### src/rtl/serializer_pkg.sv
// serializer_pkg: FSM state encoding and serial frame line levels shared by the serializer.
package serializer_pkg;

    typedef enum logic [2:0] {
        IDLE,
        POP,
        LOAD,
        START,
        DATA,
        PARITY,
        STOP
    } state_e;

    localparam logic START_BIT  = 1'b0;
    localparam logic STOP_BIT   = 1'b1;
    localparam logic IDLE_LEVEL = 1'b1;

endpackage

### src/rtl/fifo_serializer.sv
// fifo_serializer: pops words from an upstream FIFO and sends each as a framed serial word
// (start bit, LSB-first payload, odd parity, stop bit).
module fifo_serializer
    import serializer_pkg::*;
#(
    parameter int WORD_WIDTH = 64,
    parameter int CNT_BITS   = $clog2(WORD_WIDTH)
) (
    input  logic                  clk,
    input  logic                  reset_n,
    input  logic [WORD_WIDTH-1:0] fifo_data,
    input  logic                  fifo_empty,
    output logic                  read_n,
    input  logic                  tx_enable,
    output logic                  tx_out,
    output logic                  tx_busy,
    output logic [15:0]           word_count
);

    localparam logic [CNT_BITS-1:0] LAST_BIT = CNT_BITS'(WORD_WIDTH - 1);

    state_e                state_q, state_d;
    logic [WORD_WIDTH-1:0] shift_q, shift_d;
    logic [CNT_BITS-1:0]   cnt_q, cnt_d;
    logic                  parity_q, parity_d;
    logic [15:0]           word_count_q, word_count_d;
    logic                  accept;

    assign accept = tx_enable && !fifo_empty;

    always_ff @(posedge clk or negedge reset_n) begin
        if (!reset_n) begin
            state_q      <= IDLE;
            shift_q      <= '0;
            cnt_q        <= '0;
            parity_q     <= 1'b0;
            word_count_q <= '0;
        end else begin
            state_q      <= state_d;
            shift_q      <= shift_d;
            cnt_q        <= cnt_d;
            parity_q     <= parity_d;
            word_count_q <= word_count_d;
        end
    end

    always_comb begin
        state_d      = state_q;
        shift_d      = shift_q;
        cnt_d        = cnt_q;
        parity_d     = parity_q;
        word_count_d = word_count_q;
        case (state_q)
            IDLE:    state_d = accept ? POP : IDLE;
            POP:     state_d = LOAD;
            LOAD: begin
                shift_d  = fifo_data;
                parity_d = ~^fifo_data;
                state_d  = START;
            end
            START: begin
                cnt_d   = '0;
                state_d = DATA;
            end
            DATA: begin
                shift_d = shift_q >> 1;
                cnt_d   = cnt_q + 1'b1;
                state_d = (cnt_q == LAST_BIT) ? PARITY : DATA;
            end
            PARITY:  state_d = STOP;
            STOP: begin
                word_count_d = (&word_count_q) ? word_count_q : word_count_q + 16'd1;
                state_d      = accept ? POP : IDLE;
            end
            default: state_d = IDLE;
        endcase
    end

    // Outputs decode only registered state so no input reaches an output combinationally.
    assign read_n     = (state_q != POP);
    assign tx_busy    = (state_q != IDLE);
    assign word_count = word_count_q;
    assign tx_out     = (state_q == START)  ? START_BIT :
                        (state_q == DATA)   ? shift_q[0] :
                        (state_q == PARITY) ? parity_q :
                        (state_q == STOP)   ? STOP_BIT : IDLE_LEVEL;

endmodule

### config.mk
export PLATFORM = ihp-sg13g2
export DESIGN_NAME = fifo_serializer
export DESIGN_NICKNAME = d
export VERILOG_FILES = /design/src/rtl/serializer_pkg.sv /design/src/rtl/fifo_serializer.sv
export SDC_FILE = /design/constraint.sdc
export NUM_CORES = 1
export LEC_CHECK = 0
export ABC_AREA = 1
export BUFFER_PORTS_ARGS = -buffer_cell sg13g2_buf_2
export CAP_MARGIN = 30
export CORE_UTILIZATION = 35
export DETAILED_ROUTE_END_ITERATION = 16
export PLACE_DENSITY = 0.5
export SYNTH_ARGS = -nofsm -noshare
export SYNTH_HDL_FRONTEND = slang
export SYNTH_SLANG_ARGS = --single-unit
### constraint.sdc
create_clock -name clk -period 1.9 [get_ports clk]
set_input_delay 0.19 -clock clk [delete_from_list [all_inputs] [get_ports clk]]
set_output_delay 0.19 -clock clk [all_outputs]
set_load 0.02 [all_outputs]
# After elaboration in Yosys (flattened, before gate mapping)
# Cells that the tools add are included.
# op_classes
muxes,8
addsub,2
n_eq_ne,8
n_bitwise,1
n_reduce_logical,10
# ops
op,n
$pmux W64 S2,1
$reduce_xnor A64 Y1,1
$pmux W3 S6,1
$add A16 B1 Y16 const B,1
$reduce_and A16 Y1,1
$pmux W6 S2,1
$eq A3 B3 Y1 const B,3
$add A6 B1 Y6 const B,1
$eq A3 B2 Y1 const B,2
$eq A6 B6 Y1 const B,1
$mux W1,5
$reduce_bool A2 Y1,2
$eq A3 B1 Y1 const B,1
$logic_not A3 Y1,1
$ne A3 B1 Y1 const B,1
$reduce_bool A3 Y1,1
$reduce_and A2 Y1,1
$reduce_or A2 Y1,1
$logic_and A1 B1 Y1,1
$logic_not A1 Y1,1
$not A1 Y1,1
# word_totals
out_inout_bits,19
reg_bits,90
input_bits,68
word_cells,34

# Logic depth before layout (Yosys ltp)
# Gate-level depths: netlist of the first run.
# depth
depth_word,4
ltp_mapped,12
ltp_nobuf,11

# Worst setup path after synthesis of the first run
# No wires, ideal clock.
# synth_timing
path_type,flip-flop to flip-flop
from,"reg word_count_q[0], in the netlist word_count[0]"
to,"reg word_count_q[4], in the netlist word_count[4]"
required_ps,1781
path_slack_ps,192
n_path_buf,2
setup_ps,119
arrival_ps,1589
stages_incl_launch_ff,13
synth_period_minus_slack_ps,1708
path_cell_list,dfrbpq_1 nand2_2 nor3_2 nand4_1 nor3_2 nand3_1 nor3_2 nand3_1 buf_4 nand2_2 buf_8 nand2_2 nand2_2
# synth_via
elab_chain_len,3
word_cells_on_any_way,4
classes_between,add/sub (1); bitwise (1); reduce/logical (2)
# synth_rtl
element,line_no,rtl
from (decl),fifo_serializer.sv:26,"logic [15:0] word_count_q, word_count_d;"
from (signal assigned),fifo_serializer.sv:43,word_count_q <= word_count_d;
branches (longest 3 deep; another with $add A16 B1 Y16),n/a,
# Parallel ways; which one is timed is not known.
# A chain may end at the register's enable or synchronous reset.

# Worst setup path in the final report of the first run
# layout_timing
from,"reg word_count_q[0], in the netlist word_count[0]"
to,"reg word_count_q[8], in the netlist word_count[8]"
# Same word-level chain as after synthesis.

==> results of run 1 <==
## flip-flops by register name, summed over array words and instances (netlist names)
| signal | count |
|---|---|
| shift_q | 64 |
| word_count | 16 |
| cnt_q | 6 |
| state_q | 3 |
| parity_q | 1 |
## cell type report
| type | instances | area [sq um] |
|---|---|---|
| fill | 1543 | 14000 |
| clock inverter | 6 | 32.7 |
| multi-input combinational | 416 | 4010 |
| clock buffer | 17 | 749 |
| sequential | 90 | 4410 |
| timing repair buffer | 156 | 1310 |
| inverter | 51 | 278 |
## through the flow
step                hold slack [ps]  instances  setup slack, ps   util  power [mW]
CTS                            81.9        734              165  0.435        4.83
finish                         89.6        736              241  0.436        4.79
detailed placement              282        711              218  0.403        2.96
global route                   81.8        736             27.4  0.436        4.93
global placement                280        711              293  0.403        2.95
floorplan                       269        591              192      -        2.81
## layout by cell type (no fill, tap or decap)
cell type / n
sg13g2_nand2_2: 22
sg13g2_dfrbpq_1: 90
sg13g2_nor2b_1: 6
sg13g2_o21ai_1: 102
sg13g2_buf_1: 67
sg13g2_nor3_2: 4
sg13g2_a21oi_1: 68
sg13g2_buf_8: 2
sg13g2_or2_1: 1
sg13g2_nand4_1: 1
sg13g2_xnor2_1: 52
sg13g2_a21o_1: 1
sg13g2_nor3_1: 4
sg13g2_xor2_1: 17
sg13g2_inv_1: 57
sg13g2_nor2_1: 51
sg13g2_nand3_1: 21
sg13g2_buf_16: 16
sg13g2_buf_2: 88
sg13g2_nand2_1: 66
## cells in the mapped netlist (all sizes together)
| master | instances | share of area |
|---|---|---|
| a21o | 1 | 0.0014 |
| nand3 | 21 | 0.021 |
| nor2b | 6 | 0.0061 |
| nand2 | 88 | 0.080 |
| nand4 | 1 | 0.0012 |
| nor3 | 8 | 0.011 |
| a21oi | 68 | 0.069 |
| xnor2 | 52 | 0.084 |
| inv | 51 | 0.031 |
| or2 | 1 | 0.0010 |
| o21ai | 102 | 0.10 |
| buf | 34 | 0.031 |
| xor2 | 17 | 0.027 |
| nor2 | 51 | 0.041 |
| dfrbpq | 90 | 0.49 |
## where the power goes
group | switching (mW) | internal [mW] | total (mW)
Sequential | 0.00608 | 2.57 | 2.57
Clock | 0.590 | 1.27 | 1.86
Combinational | 0.182 | 0.170 | 0.352
Total | 0.778 | 4.01 | 4.79
## layer usage
layer | vias up | share of wire
Metal1 | 2287 | -
Metal2 | 1826 | 0.53
Metal3 | 17 | 0.46
Metal4 | 0 | 0.0078
Metal5 | - | 0
## final timing paths
check | start | end | slack (ps) | depth (start not counted)
setup / recovery | word_count[0]$_DFFE_PN0P_ | word_count[8]$_DFFE_PN0P_ | 240 | 12
hold / removal | fifo_data[63] | shift_q[63]$_DFFE_PN0P_ | 90 | 3
setup reg to reg | word_count[0]$_DFFE_PN0P_ | word_count[8]$_DFFE_PN0P_ | 240 | 12
hold reg to reg | shift_q[49]$_DFFE_PN0P_ | shift_q[49]$_DFFE_PN0P_ | 290 | 2
max in group asynchronous | reset_n | word_count[9]$_DFFE_PN0P_ | 1170 | 3
min in group asynchronous | reset_n | cnt_q[4]$_DFFE_PN0P_ | 160 | 1
## cells by family after synthesis
| group | Yosys count | synth area share |
|---|---|---|
| XOR/XNOR | 69 | 0.112 |
| buffers and inverters | 85 | 0.0619 |
| AND/OR/NAND/NOR | 176 | 0.162 |
| AO/OA/AOI/OAI | 171 | 0.173 |
| flip-flops | 90 | 0.491 |
## tightest hold or removal path, cell delays in order
cell,delay [ps]
sg13g2_buf_2,70
sg13g2_inv_1,40
sg13g2_o21ai_1,50
## repair_timing
| item | CTS | global route |
|---|---|---|
| resized for setup | 0 | 0 |
| setup buffers | 0 | 2 |
| endpoints found under the setup margin | 0 | 13 |
==> results.txt, run 1 <==
----------------------------------------------------
[Synthesis]
  Net count after synthesis ... 659
  Post-synth cell types ... 19
  Number of standard cells after synthesis ... 591
  Avg Cell Area, Syn ... 15.2 sq um
  Flip-flop and latch count after synthesis ... 90
  Sequential-to-total area share from yosys stat ... 0.491
  Warning count from the yosys run ... 1
  Netlist Area Pre-Place ... 8980 sq um

[Worst hold path]
  Classification of the worst-slack hold path ... input port to flop

[Worst setup path]
  Crit. End Element ... flop
  Setup Crit Path Kind ... flop to flop
  Number of buffer and inverter instances along the worst setup path ... 3
  Arrival time worst endpoint ... 1840 ps
  Crit path max fanout ... 7
  Cell at the slowest stage of the critical path ... sg13g2_dfrbpq_1
  Endpoint required time on the critical path ... 2090 ps
  Series of cell instances along the critical path ... nand2_2, nor3_2, nand4_1, buf_2, nor3_2, nand3_1, nor3_2, nand3_1, buf_1, buf_1, nand3_1, nand2_2
  Critical Path Source Type ... flop
  Delay of the slowest cell on the worst path ... 240 ps
  Crit path max-delay family ... simple AND/OR/NAND/NOR gates

[Route]
  Total detailed-routing wirelength ... 17,000 microns
  Remaining DRCs ... 0
  Number of antenna-violating nets in the routed design ... 0
  Routed length on Metal4 ... 132 microns
  Metal2 WL ... 9060 microns
  Total vias in the final route ... 4,130
  Routed wire length per instance ... 23.1 microns
  Detailed Routing Iterations Pass 1 ... 4
  Number of vias per cell after detailed routing ... 5.61
  Metal3 WL post-DR ... 7830 microns
  First-iteration detailed-routing DRC count ... 165

[Global route]
  Metal2 usage in global routing ... 0.148
  Global routing's busiest layer ... Metal2
  Number of global-route vias before repair ... 4,474
  Initial antenna violation count ... 0
  Global-route wire length before repair ... 27,500 microns
  Leftover overflow at the end of global routing ... 0
  Metal4 usage in global routing ... 0.000231
  Maximum number of pins on one net before global-route repair ... 17
  Global-route usage over all layers ... 0.0619
  Grt Metal3 use ... 0.104

[Timing]
  Worst Tran Pin Value ... 255 ps
  RSZ-0062 raised after global routing ... false
  Final min period ... 1660 ps
  Final worst clock skew ... 5.44 ps
  Slew Limit Fails ... 0
  Worst slew margin relative to its limit ... 0.898
  Max-fanout violation count ... 1
  Max Fclk ... 603 MHz
  Post-route clock period utilization ... 0.873
  Final-report hold violation count ... 0
  Final setup violation count ... 0
  Summed negative setup slack over all endpoints ... 0 ps

[Pwr]
  Power density normalized to cell area ... 444 nW/um^2
  Worst IR Drop VDD ... 5.17 mV
  Leakage dissipation ... 929 nW

[Floorplan]
  Number of well-tap cells placed ... 0
  Cell Rows ... 41
  Core region area ... 24,800 sq um
  Die span in y ... 195 microns
  Die footprint ... 38,100 sq um
  DIE WIDTH ... 195 microns
  Initial core utilization ... 0.362
  I/O pin cnt ... 87

[Outcome]
  Violated checks ... max-fanout violations
  Outcome ... finished with violations

[Clock network]
  Number of H-tree levels ... 4
  Library cell used as clock root buffer ... sg13g2_buf_8
  TritonCTS clock tree ... done
  Buffer depth of the longest clock path ... 2
  Number of sinks driven by the clock tree ... 90
  Clock transition at the registers of the reported paths ... 30 ps
  Clock network latency to the later pin of the worst-skew pair ... 300 ps
  Hold buffer count at cts ... 0
  Total CTS buffers ... 17

[Place]
  Post-detail-place hpwl ... 13,400 microns
  Number of buffer cells added on primary ports ... 86
  GP Congestion ... 0.522
  Cell area after placement ... 9990 sq um

[Cells and area]
  Area growth from synthesis to layout ... 20.2%
  Diodes inserted ... 0
  Post-layout net count ... 800
  Share of final-layout standard cells stronger than drive strength 1 ... 0.179
  Final design instance area without fill ... 10,800 sq um

[Run]
  Max Cap Violations ... 0

----------------------------------------------------
(Power assumes the default switching activity.)
==> run 2, diff against run 1 <==
--- a/config.mk
+++ b/config.mk
@@ -5,7 +5,6 @@
 export SDC_FILE = /design/constraint.sdc
 export NUM_CORES = 1
 export LEC_CHECK = 0
-export ABC_AREA = 1
 export BUFFER_PORTS_ARGS = -buffer_cell sg13g2_buf_2
 export CAP_MARGIN = 30
 export CORE_UTILIZATION = 35
==> run 2 against run 1 <==
The flow still finishes with violations (max-fanout violations); first-iteration DRC count unchanged; global-route usage grew 0.066 points; utilization fell by 0.52 points; critical path type is now flop to output port.
==> results.txt, run 2 <==
----------------------------------------------------
[Timing]
  RSZ-0062 raised after global routing ... false
  Final worst clock skew ... 4.65 ps (-0.794 ps)
  Slew Limit Fails ... 0 (unchanged)
  Final setup violation count ... 0 (unchanged)
  Final-report hold violation count ... 0 (unchanged)
  Summed negative setup slack over all endpoints ... 0 ps (unchanged)
  Final min period ... 1410 ps (-244 ps)
  Worst Tran Pin Value ... 248 ps (-6.37 ps)
  Max Fclk ... 707 MHz (+17%)
  Final setup margin ... 485 ps (+244 ps)
  Post-route clock period utilization ... 0.744 (-0.128)
  Worst slew margin relative to its limit ... 0.901 (+0.00254)
  Max-fanout violation count ... 1 (unchanged)

[Pwr]
  Combinational group share of total power ... 0.245 (+0.171)
  Power density normalized to cell area ... 714 nW/um^2 (+61%)
  Leakage dissipation ... 936 nW (+0.75%)
  Internal power summed over all cells ... 5.62 mW (+40%)
  Total net switching power ... 1.93 mW (+150%)
  Switching Fraction ... 0.255 (+0.0929)
  Worst IR Drop VDD ... 13.4 mV (+160%)
  Total power of the final layout ... 7.55 mW (+58%)
  Share of total power in the clock network ... 0.246 (-0.143)
  Relative contribution of sequential cells to total power ... 0.508 (-0.030)

[Place]
  GP Congestion ... 0.512 (-1.9%)
  Number of buffer cells added on primary ports ... 86 (unchanged)
  Pre-CTS setup slack ... 486 ps (+268 ps)
  Placed cell count ... 663 (-6.8%)
  Post-detail-place hpwl ... 13,200 microns (-1.2%)

[Synthesis]
  Top cell type by total area after synthesis ... sg13g2_dfrbpq_1
  Netlist Area Pre-Place ... 8820 sq um (-1.8%)
  Avg Cell Area, Syn ... 16.1 sq um (+5.9%)
  Warning count from the yosys run ... 1 (unchanged)
  Ranking of synthesized cells by area ... sg13g2_dfrbpq_1 50%, sg13g2_a21oi_1 15%, sg13g2_xnor2_1 11%
  Number of standard cells after synthesis ... 548 (-7.3%)
  Dominant cell by count in the synthesized netlist ... sg13g2_a21oi_1
  Net count after synthesis ... 616 (-6.5%)
  Sequential-to-total area share from yosys stat ... 0.500 (+0.00890)
  Ys flop type ... sg13g2_dfrbpq_1
  Flip-flop and latch count after synthesis ... 90 (unchanged)
  Proportion of netlist area held by the largest area contributor ... 0.500 (+0.00890)
  Post-synth cell types ... 26 (+7)
  Commonest cells in the synthesized netlist ... 143 x sg13g2_a21oi_1, 90 x sg13g2_dfrbpq_1, 75 x sg13g2_nor2_1

[Floorplan]
  Number of well-tap cells placed ... 0 (unchanged)
  Core region area ... 24,500 sq um (-0.90%)
  Die footprint ... 37,500 sq um (-1.5%)
  Die span in y ... 194 microns (-0.73%)
  DIE WIDTH ... 194 microns (-0.73%)
  Cell Rows ... 41 (unchanged)
  Initial core utilization ... 0.359 (-0.00321)
  I/O pin cnt ... 87 (unchanged)

[Clock network]
  Number of H-tree levels ... 4 (unchanged)
  Number of sinks driven by the clock tree ... 90 (unchanged)
  Total CTS buffers ... 17 (unchanged)
  Library cell used as clock root buffer ... sg13g2_buf_8
  Buffer depth of the longest clock path ... 2 (unchanged)
  Hold buffer count at cts ... 0 (unchanged)
  Count of cells resized by post-cts repair ... 0 (unchanged)
  TritonCTS clock tree ... done
  Clock network latency to the later pin of the worst-skew pair ... 300 ps (about the same)
  Clock transition at the registers of the reported paths ... 30 ps (about the same)
  Count of buffers added by post-CTS timing repair for setup ... 0 (unchanged)

[Worst setup path]
  Critical Path Source Type ... flop
  Crit path max fanout ... 7 (unchanged)
  Setup Crit Path Kind ... flop to output port
  R2r worst-path depth ... 8 (-4)
  Arrival time worst endpoint ... 1220 ps (-620 ps)
  Crit. End Element ... output port
  Endpoint required time on the critical path ... 1710 ps (-380 ps)

[Worst hold path]
  Classification of the worst-slack hold path ... input port to asynchronous set/reset pin

[Global route]
  Number of global-route vias before repair ... 4,255 (-4.9%)
  Initial antenna violation count ... 0 (unchanged)
  Leftover overflow at the end of global routing ... 0 (unchanged)
  Global-route usage over all layers ... 0.0626 (+0.000661)
  Maximum number of pins on one net before global-route repair ... 17 (unchanged)
  Global-route wire length before repair ... 26,600 microns (-3.5%)

[Cells and area]
  Number of flip-flops under the largest register name ... 64 (unchanged)
  Area growth from synthesis to layout ... 19.8%
  Core utilization of the finished layout ... 0.430 (-0.00521)
  Post-layout net count ... 750 (-6.3%)
  Final non-filler cell total ... 686 (-6.8%)
  Commonest cells after routing, fill and taps aside ... 143 x sg13g2_a21oi_1, 92 x sg13g2_buf_2, 90 x sg13g2_dfrbpq_1, 75 x sg13g2_nor2_1, 68 x sg13g2_and2_1
  Most common library cell in the layout ignoring fill and taps ... sg13g2_a21oi_1
  Share of final-layout standard cells stronger than drive strength 1 ... 0.166 (-0.0132)
  Diodes inserted ... 0 (unchanged)
  Register name with the most flops ... shift_q

[Route]
  Detailed Routing Iterations Pass 1 ... 4 (unchanged)
  First-iteration detailed-routing DRC count ... 165 (unchanged)
  Number of vias per cell after detailed routing ... 5.67 (+1.1%)
  Number of antenna-violating nets in the routed design ... 0 (unchanged)
  Total vias in the final route ... 3,890 (-5.8%)
  Remaining DRCs ... 0 (unchanged)
  Routed wire length per instance ... 24.3 microns (+5.0%)
  Total detailed-routing wirelength ... 16,700 microns (-2.1%)

[Outcome]
  Outcome ... finished with violations
  Violated checks ... max-fanout violations

[Run]
  Max Cap Violations ... 0 (unchanged)

----------------------------------------------------
==> run 2: changes by cell type in the layout (fill, tap and decap cells not counted), sizes merged, moves of 14 or more <==
cell	delta
o21ai	-95
inv	-45
and2	+68
nor2	+27
xnor2	+14
a21oi	+75
nand2	-73
==> run 2: metrics by stage <==
step	instance area (sq um)	hold slack [ps]
2_1_floorplan	8820	262
5_1_grt	10600	108
3_5_place_dp	9780	282
3_3_place_gp	9780	277
4_1_cts	10600	114
6_report	10600	117
==> run 2: area by class of cell <==
| type | count | area [sq um] |
|---|---|---|
| sequential | 90 | 4410 |
| timing repair buffer | 149 | 1250 |
| multi-input combinational | 418 | 4090 |
| fill | 1515 | 14000 |
| clock buffer | 17 | 749 |
| clock inverter | 6 | 32.7 |
| inverter | 6 | 32.7 |
==> run 2: kinds of logic (layout without fill, tap and decap cells) <==
group / count (synthesis) / count (layout) / share of synthesized area
simple gates: 189 / 189 / 0.179
xor+xnor: 75 / 75 / 0.123
mux: 2 / 2 / 0.00412
compound gates: 152 / 152 / 0.157
flops: 90 / 90 / 0.500
buf+inv: 40 / 178 / 0.0358
==> run 2: path summary, 6_finish.rpt <==
| path | from | end | slack (ps) |
|---|---|---|---|
| max | state_q[1]$_DFF_PN0_ | tx_out | 490 |
| min | reset_n | shift_q[25]$_DFFE_PN0P_ | 120 |
| max reg2reg | state_q[1]$_DFF_PN0_ | shift_q[56]$_DFFE_PN0P_ | 530 |
| min reg2reg | parity_q$_DFFE_PN0P_ | parity_q$_DFFE_PN0P_ | 290 |
| max in group asynchronous | reset_n | shift_q[37]$_DFFE_PN0P_ | 1200 |
| min in group clk | fifo_data[20] | shift_q[20]$_DFFE_PN0P_ | 150 |
==> run 2: critical path: stages, from the launching register on <==
cell and delay, ps:
sg13g2_dfrbpq_1 240, sg13g2_buf_1 160, sg13g2_nand2_1 200, sg13g2_nor2_1 130, sg13g2_nor2_1 80, sg13g2_buf_2 110
==> run 2: power by group through the flow <==
stage | clock, mW | combinational [mW] | sequential, mW
2_1_floorplan | 0 | 1.36 | 3.78
3_3_place_gp | 0 | 1.84 | 3.85
3_5_place_dp | 0 | 1.87 | 3.86
4_1_cts | 1.90 | 1.88 | 3.84
5_1_grt | 1.97 | 2.14 | 3.90
6_report | 1.86 | 1.85 | 3.84
==> run 2: routing by layer <==
| metal | vias up | GRT usage | routed length [microns] |
|---|---|---|---|
| Metal4 | 0 | 0.000474 | 73 |
| Metal5 | - | 0 | 0 |
| Metal1 | 2160 | - | - |
| Metal2 | 1710 | 0.147 | 8770 |
| Metal3 | 20 | 0.106 | 7820 |
==> run 3, diff against run 2 <==
==> constraint.sdc (replaced) <==
create_clock -name clk -period 1.4 [get_ports clk]
set_input_delay 0.14 -clock clk [delete_from_list [all_inputs] [get_ports clk]]
set_output_delay 0.14 -clock clk [all_outputs]
set_load 0.02 [all_outputs]
==> run 3 against run 2 <==
The run still ends with max-fanout violations unresolved; non-clock buffer count is 13 higher; clock-buffer cell count stayed put; sequential power is 35% higher; critical path type is now flop to flop; largest power group unchanged; highest routed layer unchanged.
==> results.txt, run 3 (synthesized netlist as in run 2, its figures left out) <==
----------------------------------------------------
[Timing]
  Post-route clock period utilization ... 0.908
  Max Fclk ... 786 MHz
  Final-report hold violation count ... 0 (unchanged)
  Final min period ... 1270 ps
  Max-fanout violation count ... 1 (unchanged)
  Worst Tran Pin Value ... 259 ps (+11.0 ps)
  Worst slew margin relative to its limit ... 0.897 (-0.00438)
  Final worst clock skew ... 4.29 ps (-0.359 ps)
  Slew Limit Fails ... 0 (unchanged)
  Final setup violation count ... 0 (unchanged)
  Summed negative setup slack over all endpoints ... 0 ps (unchanged)
  RSZ-0062 raised after global routing ... false

[Worst setup path]
  Crit. End Element ... flop
  Start of the worst register-to-register path ... word_count[0]$_DFFE_PN0P_
  Crit path max fanout ... 6 (-1)
  Launching instance or port of the critical path ... word_count[0]$_DFFE_PN0P_
  Arrival time worst endpoint ... 1450 ps (+230 ps)
  Setup Crit Path Kind ... flop to flop
  Critical Path Source Type ... flop
  Endpoint required time on the critical path ... 1580 ps (-130 ps)
  Worst-case register-to-register setup slack ... 130 ps (-400 ps)
  Crit path to ... word_count[12]$_DFFE_PN0P_
  Reg2reg end ... word_count[12]$_DFFE_PN0P_
  R2r worst-path depth ... 7 (-1)

[Route]
  Remaining DRCs ... 0 (unchanged)
  Number of antenna-violating nets in the routed design ... 0 (unchanged)
  Number of vias per cell after detailed routing ... 5.72 (+0.89%)
  Metal3 WL post-DR ... 8090 microns (+3.5%)
  Routed wire length per instance ... 24.4 microns (+0.34%)
  Detailed Routing Iterations Pass 1 ... 4 (unchanged)
  First-iteration detailed-routing DRC count ... 170 (+3.0%)
  Metal2 WL ... 8890 microns (+1.3%)
  Total detailed-routing wirelength ... 17,000 microns (+2.2%)
  Total vias in the final route ... 3,999 (+2.8%)
  Routed length on Metal4 ... 55 microns (-25%)

[Outcome]
  Violated checks ... max-fanout violations
  Outcome ... finished with violations

[Worst hold path]
  Classification of the worst-slack hold path ... input port to flop

[Cells and area]
  Register name with the most flops ... shift_q
  Share of final-layout standard cells stronger than drive strength 1 ... 0.183 (+0.0169)
  Final design instance area without fill ... 10,800 sq um (+2.0%)
  Area growth from synthesis to layout ... 22.2%
  Core utilization of the finished layout ... 0.439 (+0.00872)
  Number of flip-flops under the largest register name ... 64 (unchanged)
  Post-layout net count ... 763 (+1.7%)
  Commonest cells after routing, fill and taps aside ... 143 x sg13g2_a21oi_1, 93 x sg13g2_buf_2, 90 x sg13g2_dfrbpq_1, 75 x sg13g2_nor2_1, 68 x sg13g2_and2_1
  Most common library cell in the layout ignoring fill and taps ... sg13g2_a21oi_1
  Diodes inserted ... 0 (unchanged)

[Global route]
  Maximum number of pins on one net before global-route repair ... 17 (unchanged)
  Leftover overflow at the end of global routing ... 0 (unchanged)
  Global-route usage over all layers ... 0.0631 (+0.000551)
  Number of global-route vias before repair ... 4,351 (+2.3%)
  Global-route wire length before repair ... 26,900 microns (+1.1%)
  Initial antenna violation count ... 0 (unchanged)

[Run]
  Max Cap Violations ... 0 (unchanged)

[Floorplan]
  Cell Rows ... 41 (unchanged)
  Initial core utilization ... 0.359 (unchanged)
  Die footprint ... 37,500 sq um (unchanged)
  Number of well-tap cells placed ... 0 (unchanged)
  Die span in y ... 194 microns (unchanged)
  Core region area ... 24,500 sq um (unchanged)
  I/O pin cnt ... 87 (unchanged)
  DIE WIDTH ... 194 microns (unchanged)

[Pwr]
  Worst IR Drop VDD ... 7.68 mV (-43%)
  Leakage dissipation ... 923 nW (-1.4%)
  Power density normalized to cell area ... 975 nW/um^2 (+36%)

[Clock network]
  Hold buffer count at cts ... 0 (unchanged)
  TritonCTS clock tree ... done
  Number of sinks driven by the clock tree ... 90 (unchanged)
  Buffer depth of the longest clock path ... 2 (unchanged)
  Total CTS buffers ... 17 (unchanged)
  Number of H-tree levels ... 4 (unchanged)
  Clock network latency to the later pin of the worst-skew pair ... 300 ps (about the same)
  Library cell used as clock root buffer ... sg13g2_buf_8
  Clock transition at the registers of the reported paths ... 30 ps (about the same)

[Place]
  GP Congestion ... 0.506 (-1.3%)
  Cell area after placement ... 9970 sq um (+1.9%)
  Post-detail-place hpwl ... 13,700 microns (+3.6%)
  Number of buffer cells added on primary ports ... 86 (unchanged)

----------------------------------------------------
-- run 3: per-stage QoR --
step / setup slack [ps] / std cells / hold WS, ps / power (mW)
4_1_cts: 32.8 / 699 / 78.1 / 10.6
3_5_place_dp: 38.5 / 676 / 287 / 8.00
3_3_place_gp: 0.704 / 675 / 281 / 7.93
2_1_floorplan: 157 / 548 / 237 / 6.98
5_1_grt: 13.3 / 699 / 77.0 / 11.1
6_report: 128 / 699 / 87.8 / 10.5
-- run 3: worst min path at each step --
stage	cells after the start	slack [ps]	start	to
2_1_floorplan	0	240	reset_n	cnt_q[0]$_DFFE_PN0P_
3_3_place_gp	2	280	parity_q$_DFFE_PN0P_	parity_q$_DFFE_PN0P_
3_5_place_dp	2	290	parity_q$_DFFE_PN0P_	parity_q$_DFFE_PN0P_
4_1_cts	4	80	fifo_empty	state_q[0]$_DFF_PN0_
5_1_grt	4	80	fifo_empty	state_q[0]$_DFF_PN0_
6_report	4	90	fifo_empty	state_q[0]$_DFF_PN0_
-- run 3: worst max-delay path, cell delays in order (launching register included) --
cell and delay (ps):
sg13g2_dfrbpq_1 230, sg13g2_and4_2 230, sg13g2_nand4_1 170, sg13g2_nor2_2 130
sg13g2_nand2_2 100, sg13g2_nor2_2 90, sg13g2_nand3_1 110, sg13g2_xnor2_1 100
-- run 3: cell type report --
cell class | instances | area (sq um)
Timing Repair Buffer | 162 | 1450
Inverter | 6 | 34.5
Clock inverter | 6 | 32.7
Sequential cell | 90 | 4410
Fill cell | 1510 | 13800
Multi-Input combinational cell | 418 | 4100
Clock buffer | 17 | 749
-- run 3: power breakdown --
| part | switching, mW | internal, mW | total, mW |
|---|---|---|---|
| logic | 1.54 | 1.26 | 2.80 |
| clock network | 0.793 | 1.72 | 2.52 |
| registers | 0.346 | 4.84 | 5.19 |
-- run 3: timing repair --
item                                    4_1_cts  5_1_grt
setup buffers                                 0        0
endpoints found under the setup margin        0       15
gates resized for setup                       0        9
hold endpoints to repair                      0        0
-- run 3: routing by layer --
layer	track usage	vias up	share of wire
Metal4	0	0	0.0032
Metal1	-	2189	-
Metal2	0.149	1794	0.52
Metal3	0.107	16	0.48
Metal5	0	-	0
